$ cat config.mk
export PLATFORM = ihp-sg13g2
export DESIGN_NAME = mc_main_control
export DESIGN_NICKNAME = d
export VERILOG_FILES = /design/src/rtl/mc_main_control.sv
export SDC_FILE = /design/constraint.sdc
export NUM_CORES = 1
export LEC_CHECK = 0
export ABC_AREA = 1
export BUFFER_PORTS_ARGS = -buffer_cell sg13g2_buf_2
export CAP_MARGIN = 10
export CORE_MARGIN = 20
export CORE_UTILIZATION = 42
export CTS_CLUSTER_SIZE = 8
export DETAILED_ROUTE_END_ITERATION = 10
export PLACE_DENSITY_LB_ADDON = 0.15
export SLEW_MARGIN = 10
export SYNTH_ARGS = -nofsm -noshare
export SYNTH_HDL_FRONTEND = slang
export SYNTH_SLANG_ARGS = --single-unit
$ cat constraint.sdc
create_clock -name clk -period 2.1 [get_ports clk]
set_clock_uncertainty 0.15 [all_clocks]
set_input_delay 0.42 -clock clk [delete_from_list [all_inputs] [get_ports clk]]
set_output_delay 0.42 -clock clk [all_outputs]
set_load 0.02 [all_outputs]
$ cat src/rtl/mc_main_control.sv
`default_nettype none
// ============================================================================
// Module   : mc_main_control
// Purpose  : Multi-cycle MIPS main control FSM with memory handshake and
//            retired-instruction counter.
// Revision : 1.0
// ============================================================================
module mc_main_control #(
    parameter int CNT_W = 32
) (
    input  logic             clk,
    input  logic             rst,
    input  logic [5:0]       opcode,
    input  logic             mem_ready,
    output logic             mem_req,
    output logic             mem_we,
    output logic             i_or_d,
    output logic             ir_write,
    output logic             pc_write,
    output logic             branch,
    output logic [1:0]       pc_src,
    output logic             reg_write,
    output logic             reg_dst,
    output logic             mem_to_reg,
    output logic             alu_src_a,
    output logic [1:0]       alu_src_b,
    output logic [1:0]       alu_op,
    output logic             illegal_op,
    output logic             halted,
    output logic [3:0]       state,
    output logic [CNT_W-1:0] instr_count
);

    localparam logic [5:0] c_OP_RTYPE = 6'b000000;
    localparam logic [5:0] c_OP_LW    = 6'b100011;
    localparam logic [5:0] c_OP_SW    = 6'b101011;
    localparam logic [5:0] c_OP_BEQ   = 6'b000100;
    localparam logic [5:0] c_OP_ADDI  = 6'b001000;
    localparam logic [5:0] c_OP_J     = 6'b000010;
    localparam logic [5:0] c_OP_HALT  = 6'b111111;

    typedef enum logic [3:0] {
        ST_FETCH  = 4'd0,  ST_DECODE = 4'd1,  ST_MEMADR = 4'd2,
        ST_MEMRD  = 4'd3,  ST_WB_MEM = 4'd4,  ST_MEMWR  = 4'd5,
        ST_EXEC_R = 4'd6,  ST_WB_R   = 4'd7,  ST_BRANCH = 4'd8,
        ST_EXEC_I = 4'd9,  ST_WB_I   = 4'd10, ST_JUMP   = 4'd11,
        ST_HALT   = 4'd12
    } state_t;

    state_t           r_state;
    state_t           w_next;
    logic [CNT_W-1:0] r_count;
    logic             r_is_store;
    logic             w_retire;

    logic       w_mem_req, w_mem_we, w_i_or_d, w_ir_write, w_pc_write;
    logic       w_branch, w_reg_write, w_reg_dst, w_mem_to_reg, w_alu_src_a;
    logic       w_illegal_op, w_halted;
    logic [1:0] w_pc_src, w_alu_src_b, w_alu_op;

    // Load/store choice is latched in DECODE so later opcode changes are ignored.
    always_ff @(posedge clk) begin
        if (rst) begin
            r_state    <= ST_FETCH;
            r_count    <= '0;
            r_is_store <= 1'b0;
        end else begin
            r_state <= w_next;
            if (w_retire)
                r_count <= r_count + CNT_W'(1);
            if (r_state == ST_DECODE)
                r_is_store <= (opcode == c_OP_SW);
        end
    end

    always_comb begin
        w_next       = r_state;
        w_retire     = 1'b0;
        w_mem_req    = 1'b0;
        w_mem_we     = 1'b0;
        w_i_or_d     = 1'b0;
        w_ir_write   = 1'b0;
        w_pc_write   = 1'b0;
        w_branch     = 1'b0;
        w_pc_src     = 2'b00;
        w_reg_write  = 1'b0;
        w_reg_dst    = 1'b0;
        w_mem_to_reg = 1'b0;
        w_alu_src_a  = 1'b0;
        w_alu_src_b  = 2'b00;
        w_alu_op     = 2'b00;
        w_illegal_op = 1'b0;
        w_halted     = 1'b0;
        case (r_state)
            ST_FETCH: begin
                w_mem_req   = 1'b1;
                w_alu_src_b = 2'b01;
                w_alu_op    = 2'b10;
                if (mem_ready) begin
                    w_ir_write = 1'b1;
                    w_pc_write = 1'b1;
                    w_next     = ST_DECODE;
                end
            end
            ST_DECODE: begin
                w_alu_src_b = 2'b11;
                w_alu_op    = 2'b10;
                case (opcode)
                    c_OP_LW, c_OP_SW: w_next = ST_MEMADR;
                    c_OP_RTYPE:       w_next = ST_EXEC_R;
                    c_OP_BEQ:         w_next = ST_BRANCH;
                    c_OP_ADDI:        w_next = ST_EXEC_I;
                    c_OP_J:           w_next = ST_JUMP;
                    c_OP_HALT:        w_next = ST_HALT;
                    default: begin
                        w_illegal_op = 1'b1;
                        w_next       = ST_FETCH;
                    end
                endcase
            end
            ST_MEMADR: begin
                w_alu_src_a = 1'b1;
                w_alu_src_b = 2'b10;
                w_alu_op    = 2'b10;
                w_next      = r_is_store ? ST_MEMWR : ST_MEMRD;
            end
            ST_MEMRD: begin
                w_mem_req = 1'b1;
                w_i_or_d  = 1'b1;
                if (mem_ready)
                    w_next = ST_WB_MEM;
            end
            ST_WB_MEM: begin
                w_reg_write  = 1'b1;
                w_mem_to_reg = 1'b1;
                w_retire     = 1'b1;
                w_next       = ST_FETCH;
            end
            ST_MEMWR: begin
                w_mem_req = 1'b1;
                w_mem_we  = 1'b1;
                w_i_or_d  = 1'b1;
                if (mem_ready) begin
                    w_retire = 1'b1;
                    w_next   = ST_FETCH;
                end
            end
            ST_EXEC_R: begin
                w_alu_src_a = 1'b1;
                w_next      = ST_WB_R;
            end
            ST_WB_R: begin
                w_reg_write = 1'b1;
                w_reg_dst   = 1'b1;
                w_retire    = 1'b1;
                w_next      = ST_FETCH;
            end
            ST_BRANCH: begin
                w_alu_src_a = 1'b1;
                w_alu_op    = 2'b01;
                w_branch    = 1'b1;
                w_pc_src    = 2'b01;
                w_retire    = 1'b1;
                w_next      = ST_FETCH;
            end
            ST_EXEC_I: begin
                w_alu_src_a = 1'b1;
                w_alu_src_b = 2'b10;
                w_alu_op    = 2'b11;
                w_next      = ST_WB_I;
            end
            ST_WB_I: begin
                w_reg_write = 1'b1;
                w_retire    = 1'b1;
                w_next      = ST_FETCH;
            end
            ST_JUMP: begin
                w_pc_write = 1'b1;
                w_pc_src   = 2'b10;
                w_retire   = 1'b1;
                w_next     = ST_FETCH;
            end
            ST_HALT: w_halted = 1'b1;
            default: w_next = ST_FETCH;
        endcase
    end

    // Every output is forced low during the reset cycle, even mid-access.
    assign mem_req     = w_mem_req    & ~rst;
    assign mem_we      = w_mem_we     & ~rst;
    assign i_or_d      = w_i_or_d     & ~rst;
    assign ir_write    = w_ir_write   & ~rst;
    assign pc_write    = w_pc_write   & ~rst;
    assign branch      = w_branch     & ~rst;
    assign pc_src      = rst ? 2'b00 : w_pc_src;
    assign reg_write   = w_reg_write  & ~rst;
    assign reg_dst     = w_reg_dst    & ~rst;
    assign mem_to_reg  = w_mem_to_reg & ~rst;
    assign alu_src_a   = w_alu_src_a  & ~rst;
    assign alu_src_b   = rst ? 2'b00 : w_alu_src_b;
    assign alu_op      = rst ? 2'b00 : w_alu_op;
    assign illegal_op  = w_illegal_op & ~rst;
    assign halted      = w_halted     & ~rst;
    assign state       = rst ? 4'd0 : r_state;
    assign instr_count = rst ? '0 : r_count;

endmodule
`default_nettype wire

# After elaboration in Yosys (flattened, before gate mapping)
# Index checks and enable logic that the tools add are counted.
# word_totals
ff_bits,37
output_inout_bits,54
elab_cells,80
# op_classes
add_sub_neg,1
n_eq_ne,21
muxes,29
bitwise,14
n_reduce_logical,12
# ops
cell,n
$add A32 B1 Y32 const B,1
$mux W32,1
$pmux W4 S8,1
$pmux W4 S6,1
$eq A4 B4 Y1 const B,5
$eq A6 B6 Y1 const B,3
$eq A4 B3 Y1 const B,4
$mux W4,4
$mux W1,13
$and A1 B1 Y1,12
$pmux W2 S3,2
$reduce_or A3 Y1,3
$eq A4 B2 Y1 const B,2
$reduce_or A7 Y1,1
$eq A6 B2 Y1 const B,1
$eq A6 B3 Y1 const B,1
$eq A6 B4 Y1 const B,1
$logic_not A6 Y1,1
$mux W2,3
$ne A2 B2 Y1 const B,3
$reduce_or A2 Y1,3
$reduce_or A5 Y1,1
$eq A4 B1 Y1 const B,1
$logic_not A4 Y1,1
other kinds (6),8

# Depth between registers and ports, before layout
# Gate-level depths: netlist of the first run.
# depth
depth_word,5
depth_mapped,14

# Worst setup path after synthesis of the first run
# Ideal clock, no wire load.
# synth_timing
path_kind,input -> register
from,input mem_ready
to,register r_count[28]
setup_time_ns,0.119
arrival_ns,1.584
required_time_ns,1.831
path_slack_ns,0.246
stages,11
path_buffers,0
path_cell_list,nand3_1 -> nand3_1 -> nand3_1 -> nor3_2 -> nand3_1 -> nor3_2 -> nand3_1 -> nor3_2 -> nand2_1 -> nand2_1 -> nor2b_2
# synth_between
elab_chain_cells,2
# synth_rtl
item,line_no,source
"start, declared",14,"input logic mem_ready,"
$mux W1,143,if (mem_ready) begin
$pmux W1 S2,94,case (r_state)
"end signal, assigned",70,r_count <= r_count + CNT_W'(1);
"end, declared",52,logic [CNT_W-1:0] r_count;
# No other way between the ends.
# A chain may end at the register's enable or synchronous reset.

# Final worst setup path of the first run
# layout_timing
from,register r_state[2]
to,register r_count[28]
# layout_between
elab_chain_cells,3
elab_cells_between_ends,8
# layout_rtl
item,line_no,source
"start, declared",50,state_t r_state;
"start signal, assigned",68,r_state <= w_next;
$eq A4 B4 Y1 or $eq A4 B3 Y1 (tied branches),94,
$reduce_or A5 Y1 (no source line),--,
$pmux W1 S2 (*),94,
# Mark *: on every way between the ends. The rest lies on a longest branch, timed or not.

==> summary.md, run 1 <==
| Metric | Value |
|---|---|
| DRC | 0 |
| Critical Setup Path Class | reg -> reg |
| Area of the core | just over 9000 um^2 |
| P_leak | 267 nW |
| Metal4 routed WL | 92 um |
| First-pass GRT wire length | 13100 um |
| Register area share after synthesis | 0.440 |
| Pre-antenna DRT Iters | 4 |
| Latest clock arrival within the worst-skew pair | 0.22 ns |
| Die width | approximately 140 um |
| Total Nets Final | 457 |
| Ranking of synthesized cells by area | dfrbpq_1, nor2_1, inv_1, nand2_1, nor3_1 |
| Final core occ | 0.559 |
| Power per standard cell area | ~360 nW/um^2 |
| Worst relative slew slack | 0.849 |
| I/O pin total | 63 |
| Well Taps | 0 |
| Routed length on Metal2 | roughly 4400 um |
| H-tree depth | 3 |
| Synth unique cells | 27 |
| Total track usage | 0.0590 |
| Post-Syn Area per Cell | 12.6 um^2 |
| Sw power | 0.523 mW |
| Ratio of cells with drive above 1 in the final layout | 0.194 |
| Fmax | 523 MHz |
| DR iter-0 viols | 74 |
| Die outline height | approximately 140 um |
| Sw frac | 0.277 |
| Fin Setup TNS | 0 ns |
| GRT overflow | 0 |
| Placed insts | ~430 |
| Site Rows | 25 |
| Hold path cells | 1 |
| Max-fanout violation count | 0 |
| Sink Count | 37 |
| Max-cap violation count | 0 |
| VDD IR max | about 2900 uV |
| Reg power frac | 0.566 |
| Min-delay worst type | reg -> reg |
| Register bit total from synthesis | 37 |
| Area leader, netlist | dfrbpq_1 |
| Final Non-Filler Cells | approximately 450 |
| Post-Layout Inst Area | 5190 um^2 |
| Max-slew violation count | 0 |
| Pre-CTS WS | 0.0908 ns |
| Tcrit/Tclk final | 0.910 |
| Status | complete, no violations |
| Layout filler cell count | 586 |
| Main synth FF type | dfrbpq_1 |
| CP Max Fanout | 6 |
| Metal3 WL | 3830 um |
| CTS Buf Count | 9 |
| Clock Root Buffer | buf_4 |
| Clk pwr share | 0.173 |
| Setup crit start kind | register |
| R2r endpoint | r_count[28] |
| Synthesized area | 4120 um^2 |
| Port Buf Inserts | 62 |
| DIE AREA | 19300 um^2 |
| R2R cell count | 13 |
| Critical R2R Launch | r_state[2] |
| Worst Path Required | slightly above 2 ns |
| CTS tree | built |
| Drt total wl | 8310 um |
| Synth warn | 1 |
| # setup viols final | 0 |
| Number of vias per cell | 4.99 |
| Int Pwr | 1.36 mW |
| Min Hold Slack | 0.136 ns |
| Post-DP HPWL | ~6900 um |
| Largest net degree at the start of global routing | 9 |
| WHS Endpoint | r_count[31] |
| Max Buffers Root-to-Sink | 2 |
| Vias in the first global route | between 2000 and 2500 |
| Starting Density | 0.443 |
| Pwr Total | 1.89 mW |
| Crit. End Element | register |
| Mapped Cells | roughly 330 |
| Initial antenna violation count | 0 |
| R2r setup slk | roughly 0.19 ns |
| RSZ-0062 raised after global routing | false |
| Worst Path Arrival | 1.86 ns |
| Synth top cells by count | nor2_1, inv_1, nand2_1, dfrbpq_1, nor3_1 |
| Post-route ant nets | 0 |
| Hold Startpoint | r_count[31] |
| Clk slew on worst S/H paths | around 0.040 ns |
| Placer Congestion | 0.555 |
| Worst Slack Setup Final | 0.189 ns |
| Combinational share of power | 0.260 |
| Least-Margin Pin Slew | 0.379 ns |
| Antenna Cells | 0 |
| Area growth syn-to-layout | 26.1% |
| Cell with the most instances after synthesis | nor2_1 |
| Final hold viol count | 0 |
| Final Critical Period | 1.91 ns |
| DR WL/cell | 18.5 um |
| Routed vias | ~2200 |
| Post-synth top area share | 0.440 |
| DP Area | 5000 um^2 |
-- sequential cells by signal, indices dropped and copies added (netlist names) --
| signal | flops |
|---|---|
| r_count | 32 |
| r_is_store | 1 |
| r_state | 4 |
-- layout make-up --
| type | instances | area (um^2) | area share |
|---|---|---|---|
| clock buffers | 9 | 131 | 0.0251 |
| clock inverters | 3 | 16.3 | 0.00314 |
| inverters | 58 | 328 | 0.0632 |
| multi-input cells | 221 | 1910 | 0.368 |
| flip-flops and latches | 37 | 1820 | 0.350 |
| tie cells | 37 | 269 | 0.0517 |
| repair buffers | 84 | 722 | 0.139 |
-- how the worst max path moves through the flow --
stage / from / to / slack [ns] / cells after the start
2_1_floorplan: mem_ready / r_count[28] / 0.25 / 11
3_3_place_gp: mem_ready / r_count[28] / 0.14 / 12
3_5_place_dp: mem_ready / r_count[24] / 0.09 / 12
4_1_cts: r_state[2] / r_count[24] / 0.14 / 13
5_1_grt: r_state[2] / r_count[24] / 0.003 / 13
6_report: r_state[2] / r_count[28] / 0.19 / 13
-- routing by layer --
metal / vias up / global-route usage / part of all wire
Metal5: - / 0 / 0
Metal4: 0 / 0 / 0.011
Metal3: 20 / 0.0983 / 0.46
Metal2: 949 / 0.143 / 0.53
Metal1: 1272 / - / -
-- placed cells by master, fill, tap and decap left out, types with 12 or more instances in the layout --
cell	n
nor2_1	76
dfrbpq_1	35
a21oi_1	12
buf_1	22
inv_1	58
nor3_1	29
buf_2	62
nand3_1	14
nand2_1	39
tiehi	37
-- cell families after synthesis --
family / share of synthesized area
AO/OA/AOI/OAI: 0.0634
buffers and inverters: 0.0974
flip-flops: 0.440
other: 0.00176
AND/OR/NAND/NOR: 0.397
-- critical path: stages (launching register included) --
cell	delay, ns
dfrbpq_2	0.23
inv_4	0.04
nor2_2	0.08
nand3_1	0.12
nand3_1	0.07
nand3_1	0.12
nor3_2	0.10
nand3_1	0.15
nor3_2	0.13
nand3_1	0.15
nor3_2	0.22
nand2_1	0.09
nand2_1	0.05
nor2b_2	0.09
-- what timing repair did --
item	in CTS	in global routing
endpoints found under the setup margin	0	2
resized for setup	0	4
hold buffers	0	0
setup buffers	0	4
-- power groups by stage --
stage               Sequential [mW]  Clock, mW  Combinational, mW
finish                         1.07      0.327              0.491
global route                   1.07      0.363              0.545
CTS                            1.06      0.336              0.491
detailed placement             1.07          0              0.489
global placement               1.07          0              0.488
floorplan                      1.07          0              0.325
Power figures use the tool's default switching activity.
==> inputs of run 2 (changes only) <==
--- a/config.mk
+++ b/config.mk
@@ -8,7 +8,7 @@
 export ABC_AREA = 1
 export BUFFER_PORTS_ARGS = -buffer_cell sg13g2_buf_2
 export CAP_MARGIN = 10
-export CORE_MARGIN = 20
+export CORE_MARGIN = 24
 export CORE_UTILIZATION = 42
 export CTS_CLUSTER_SIZE = 8
 export DETAILED_ROUTE_END_ITERATION = 10
@@ -17,3 +17,4 @@
 export SYNTH_ARGS = -nofsm -noshare
 export SYNTH_HDL_FRONTEND = slang
 export SYNTH_SLANG_ARGS = --single-unit
+export TNS_END_PERCENT = 50
==> summary.md, run 2 (synthesized netlist as in run 1, its figures left out) <==
| Metric | Value |
|---|---|
| Status | complete, no violations |
| Sw frac | 0.276 (-0.00145) |
| Max Buffers Root-to-Sink | 2 (unchanged) |
| P_leak | 269 nW (+0.77%) |
| GRT overflow | 0 (unchanged) |
| Site Rows | 25 (unchanged) |
| Area of the core | 9340 um^2 (+0.49%) |
| Die outline height | 147 um (+5.8%) |
| Min Hold Slack | 0.135 ns (-0.00107 ns) |
| Largest net degree at the start of global routing | 9 (unchanged) |
| VDD IR max | 2590 uV (-9.9%) |
| Min-delay worst type | reg -> reg |
| First-pass GRT wire length | 13800 um (+5.4%) |
| Routed vias | 2337 (+4.3%) |
| Max-slew violation count | 0 (unchanged) |
| Sw power | 0.528 mW (+0.94%) |
| Die width | 147 um (+5.8%) |
| Post-route ant nets | 0 (unchanged) |
| Pre-antenna DRT Iters | 4 (unchanged) |
| DRC | 0 (unchanged) |
| Placer Congestion | 0.549 (-0.99%) |
| Most frequent cells in the layout | nor2_1, buf_2, inv_1 |
| Power per standard cell area | 363 nW/um^2 (about the same) |
| H-tree depth | 3 (unchanged) |
| Antenna Cells | 0 (unchanged) |
| Post-DP HPWL | 7210 um (+3.8%) |
| Total Nets Final | 466 (+2.0%) |
| Multi-input combinational cell area | 1920 um^2 (+0.19%) |
| Layout filler cell count | 564 (-3.8%) |
| Most common cell after layout, fill and taps aside | nor2_1 |
| CP Max Fanout | 6 (unchanged) |
| Biggest register | r_count |
| Final Critical Period | 1.97 ns (+0.0572 ns) |
| Well Taps | 0 (unchanged) |
| CTS tree | built |
| Total track usage | 0.0560 (-0.00298) |
| # hold bufs at CTS | 0 (unchanged) |
| Largest register FFs | 32 (unchanged) |
| DR iter-0 viols | 185 (+150%) |
| Reg power frac | 0.557 (-0.009) |
| Routed length on Metal2 | 4630 um (+5.4%) |
| Crit. End Element | register |
| Ratio of cells with drive above 1 in the final layout | 0.197 (+0.00274) |
| Critical Setup Path Class | reg -> reg |
| Latest clock arrival within the worst-skew pair | 0.22 ns (about the same) |
| Area growth syn-to-layout | 27.9% |
| Max-fanout violation count | 0 (unchanged) |
| Vias in the first global route | 2332 (+2.0%) |
| Worst Path Required | 2.06 ns (about the same) |
| CTS Buf Count | 9 (unchanged) |
| Worst Path Arrival | 1.93 ns (+0.07 ns) |
| Final core occ | 0.564 (+0.00506) |
| Fmax | 508 MHz (-2.9%) |
| Final hold viol count | 0 (unchanged) |
| Tcrit/Tclk final | 0.937 (+0.0272) |
| Port Buf Inserts | 62 (unchanged) |
| Least-Margin Pin Slew | 0.370 ns (-0.00906 ns) |
| Setup crit start kind | register |
| Combinational share of power | 0.275 (+0.015) |
| Worst relative slew slack | 0.852 (+0.00361) |
| Max-cap violation count | 0 (unchanged) |
| DIE AREA | 21600 um^2 (+12%) |
| Int Pwr | 1.38 mW (+1.7%) |
| Metal3 WL | 3910 um (+2.2%) |
| Drt total wl | 8690 um (+4.5%) |
| Clk pwr share | 0.168 (-0.005) |
| Clock Root Buffer | buf_4 |
| Sink Count | 37 (unchanged) |
| Placed insts | 433 (unchanged) |
| Reg area | 1820 um^2 (+0.20%) |
| Top Registers | r_count x32, r_state x4, r_is_store x1 |
| Final Non-Filler Cells | 458 (+2.0%) |
| Clk slew on worst S/H paths | 0.04 ns (about the same) |
| DR WL/cell | 19.0 um (+2.4%) |
| Number of vias per cell | 5.10 (+2.2%) |
| RSZ-0062 raised after global routing | true |
| I/O pin total | 63 (unchanged) |
| # setup viols final | 0 (unchanged) |
| Starting Density | 0.441 (-0.00215) |
| Metal4 routed WL | 147 um (+60%) |
| Initial antenna violation count | 0 (unchanged) |
-- run 2: cell count changes in the layout (fill, tap and decap cells not counted), sizes merged --
cell	change
buf	+9
-- run 2: per-layer routing --
metal,vias to the layer above,track usage,share of wire
Metal4,0,0,0.017
Metal2,1014,0.138,0.53
Metal5,-,0,0
Metal1,1292,-,-
Metal3,31,0.0909,0.45
-- run 2: worst max-delay path, stage by stage, from the launching register on --
cell      delay, ns
dfrbpq_1       0.21
nand3_1        0.10
nor4_2         0.17
nand3_1        0.16
nor3_2         0.12
nand3_1        0.16
nor3_2         0.15
nand3_1        0.17
nor3_2         0.24
nand2_1        0.09
nand2_1        0.05
nor2b_2        0.09
-- run 2: timing repair --
| action | 4_1_cts | 5_1_grt |
|---|---|---|
| resized for setup | 0 | 7 |
| endpoints found under the setup margin | 0 | 4 |
| setup buffers | 0 | 13 |
-- run 2: cell type report --
cell class	instances	area share
multi-input combinational	221	0.364
inverter	58	0.0623
tie	37	0.0510
clock buffer	9	0.0248
clock inverter	3	0.00310
sequential	37	0.346
timing repair buffer	93	0.150
-- run 2: worst paths after layout --
check	startpoint	end	cells past startpoint	slack [ns]
hold reg to reg	r_count[31]	r_count[31]	1	0.14
setup / recovery	r_count[2]	r_count[28]	11	0.13
hold / removal	r_count[31]	r_count[31]	1	0.14
setup reg to reg	r_count[2]	r_count[28]	11	0.13
-- run 2: metrics by stage --
step	setup WS (ns)	setup TNS [ns]	instance area (um^2)	power [mW]
floorplan	0.246	0	4380	1.39
global placement	0.125	0	5000	1.57
detailed placement	0.0727	0	5000	1.57
CTS	0.127	0	5150	1.89
global route	-0.0527	-0.112	5270	2.02
finish	0.132	0	5270	1.91
-- run 2: power by group through the flow --
stage          clock (mW)  sequential, mW  combinational [mW]
6_report            0.322            1.07               0.525
5_1_grt             0.363            1.07               0.590
2_1_floorplan           0            1.07               0.325
3_3_place_gp            0            1.08               0.491
4_1_cts             0.337            1.06               0.494
3_5_place_dp            0            1.08               0.492
==> inputs of run 3 (changes only) <==
==> constraint.sdc (replaced) <==
create_clock -name clk -period 2.1 [get_ports clk]
set_clock_uncertainty 0.15 [all_clocks]
set_input_delay 0.42 -clock clk [delete_from_list [all_inputs] [get_ports clk]]
set_output_delay 0.42 -clock clk [all_outputs]
set_load 0.05 [all_outputs]
==> summary.md, run 3 (synthesized netlist as in run 1, its figures left out) <==
| Metric | Value |
|---|---|
| Pre-antenna DRT Iters | 4 (unchanged) |
| Final Non-Filler Cells | 447 (-2.4%) |
| Port Buf Inserts | 62 (unchanged) |
| Starting Density | 0.441 (unchanged) |
| Area growth syn-to-layout | 26.2% |
| Worst relative slew slack | 0.863 (+0.0107) |
| Initial antenna violation count | 0 (unchanged) |
| Routed vias | 2302 (-1.5%) |
| Critical Setup Path Class | reg -> reg |
| Clk slew on worst S/H paths | 0.04 ns (about the same) |
| Total track usage | 0.0555 (-0.000462) |
| Largest register FFs | 32 (unchanged) |
| First-pass GRT wire length | 13600 um (-1.2%) |
| DR iter-0 viols | 142 (-23%) |
| Status | complete, no violations |
| Number of vias per cell | 5.15 (+0.93%) |
| CP Max Fanout | 6 (unchanged) |
| Sink Count | 37 (unchanged) |
| GRT overflow | 0 (unchanged) |
| I/O pin total | 63 (unchanged) |
| Clock Root Buffer | buf_4 |
| DRC | 0 (unchanged) |
| Largest net degree at the start of global routing | 9 (unchanged) |
| Min Hold Slack | 0.146 ns (+0.0106 ns) |
| Biggest register | r_count |
| Least-Margin Pin Slew | 0.343 ns (-0.0269 ns) |
| DIE AREA | 21600 um^2 (unchanged) |
| Site Rows | 25 (unchanged) |
| CTS tree | built |
| R2r endpoint | r_count[28] |
| Final Critical Period | 1.96 ns (-0.00683 ns) |
| Setup crit start kind | register |
| CP Capture Point | r_count[28] |
| RSZ-0062 raised after global routing | true |
| R2r setup slk | 0.14 ns (about the same) |
| Max-fanout violation count | 0 (unchanged) |
| Ratio of cells with drive above 1 in the final layout | 0.206 (+0.00931) |
| VDD IR max | 5600 uV (+120%) |
| Fmax | 510 MHz (+0.35%) |
| Worst Path Required | 2.06 ns (about the same) |
| Tcrit/Tclk final | 0.934 (-0.00325) |
| R2R cell count | 13 (+2) |
| Power per standard cell area | 387 nW/um^2 (+6.7%) |
| Vias in the first global route | 2321 (-0.47%) |
| Total Nets Final | 455 (-2.4%) |
| Post-DP HPWL | 7170 um (-0.61%) |
| # setup viols final | 0 (unchanged) |
| Crit. End Element | register |
| Drt total wl | 8660 um (-0.30%) |
| Final hold viol count | 0 (unchanged) |
| Critical R2R Launch | r_state[2] |
| DR WL/cell | 19.4 um (+2.2%) |
| Worst Path Arrival | 1.92 ns (about the same) |
| Pwr Total | 2.01 mW (+5.2%) |
| Max-slew violation count | 0 (unchanged) |
| Placed insts | 432 (-0.23%) |
| H-tree depth | 3 (unchanged) |
| Most frequent cells in the layout | nor2_1, buf_2, inv_1 |
| Top Registers | r_count x32, r_state x4, r_is_store x1 |
| Area of the core | 9340 um^2 (unchanged) |
| Final core occ | 0.556 (-0.00757) |
| Max-cap violation count | 0 (unchanged) |
| # hold bufs at CTS | 0 (unchanged) |
| Min-delay worst type | reg -> reg |
| Well Taps | 0 (unchanged) |
| CTS Buf Count | 9 (unchanged) |
| Post-route ant nets | 0 (unchanged) |
| Latest clock arrival within the worst-skew pair | 0.23 ns (about the same) |
| Die width | 147 um (unchanged) |
| Most common cell after layout, fill and taps aside | nor2_1 |
| Max Buffers Root-to-Sink | 2 (unchanged) |
| Worst setup path startpoint | r_state[2] |
| Die outline height | 147 um (unchanged) |
| Antenna Cells | 0 (unchanged) |
| P_leak | 273 nW (+1.3%) |
| Placer Congestion | 0.550 (+0.20%) |
run 3: cell types whose count changed in the layout (fill, tap and decap cells not counted), sizes merged:
cell,change
buf,-11
run 3: repair_timing:
| item | 4_1_cts | 5_1_grt |
|---|---|---|
| setup buffers | 0 | 3 |
| endpoints found under the setup margin | 0 | 5 |
| gates resized for setup | 0 | 4 |
run 3: routing by layer:
| metal | vias to the layer above | global-route usage | wire, um |
|---|---|---|---|
| Metal5 | - | 0 | 0 |
| Metal4 | 0 | 0 | 94 |
| Metal3 | 25 | 0.0902 | 3900 |
| Metal2 | 1012 | 0.137 | 4660 |
| Metal1 | 1265 | - | - |
run 3: critical path, cell delays in order, from the launching register on:
cell and delay (ns):
dfrbpq_2 0.22, inv_4 0.04, nor2_2 0.09, nand3_1 0.12, nand3_1 0.08, nand3_1 0.11, nor3_2 0.10, nand3_1 0.16
nor3_2 0.13, nand3_1 0.19, nor3_2 0.23, nand2_1 0.08, nand2_1 0.05, nor2b_2 0.09
run 3: area by class of cell:
cell class / count / area (um^2)
clock inverters: 3 / 16.3
multi-input cells: 221 / 1920
repair buffers: 82 / 711
inverters: 58 / 328
flip-flops and latches: 37 / 1820
fillers: 564 / 4150
clock buffers: 9 / 131
tie cells: 37 / 269
run 3: where the power goes:
| group | internal (mW) | switching, mW | total, mW |
|---|---|---|---|
| Sequential | 1.03 | 0.0400 | 1.07 |
| Combinational | 0.175 | 0.445 | 0.621 |
| Clock | 0.161 | 0.161 | 0.322 |
run 3: how the worst min path moves through the flow:
stage                startpoint          end  cells after the start
finish              r_count[31]  r_count[31]                      1
global route         r_count[6]   r_count[6]                      2
CTS                 r_count[31]  r_count[31]                      1
detailed placement  r_count[31]  r_count[31]                      1
global placement    r_count[31]  r_count[31]                      1
floorplan           r_count[31]  r_count[31]                      1
run 3: stage by stage:
step	area [um^2]	setup slack, ns	setup TNS (ns)
floorplan	4390	0.116	0
global placement	5010	0.132	0
detailed placement	5010	0.0904	0
CTS	5160	0.145	0
global route	5200	-0.0626	-0.108
finish	5200	0.139	0
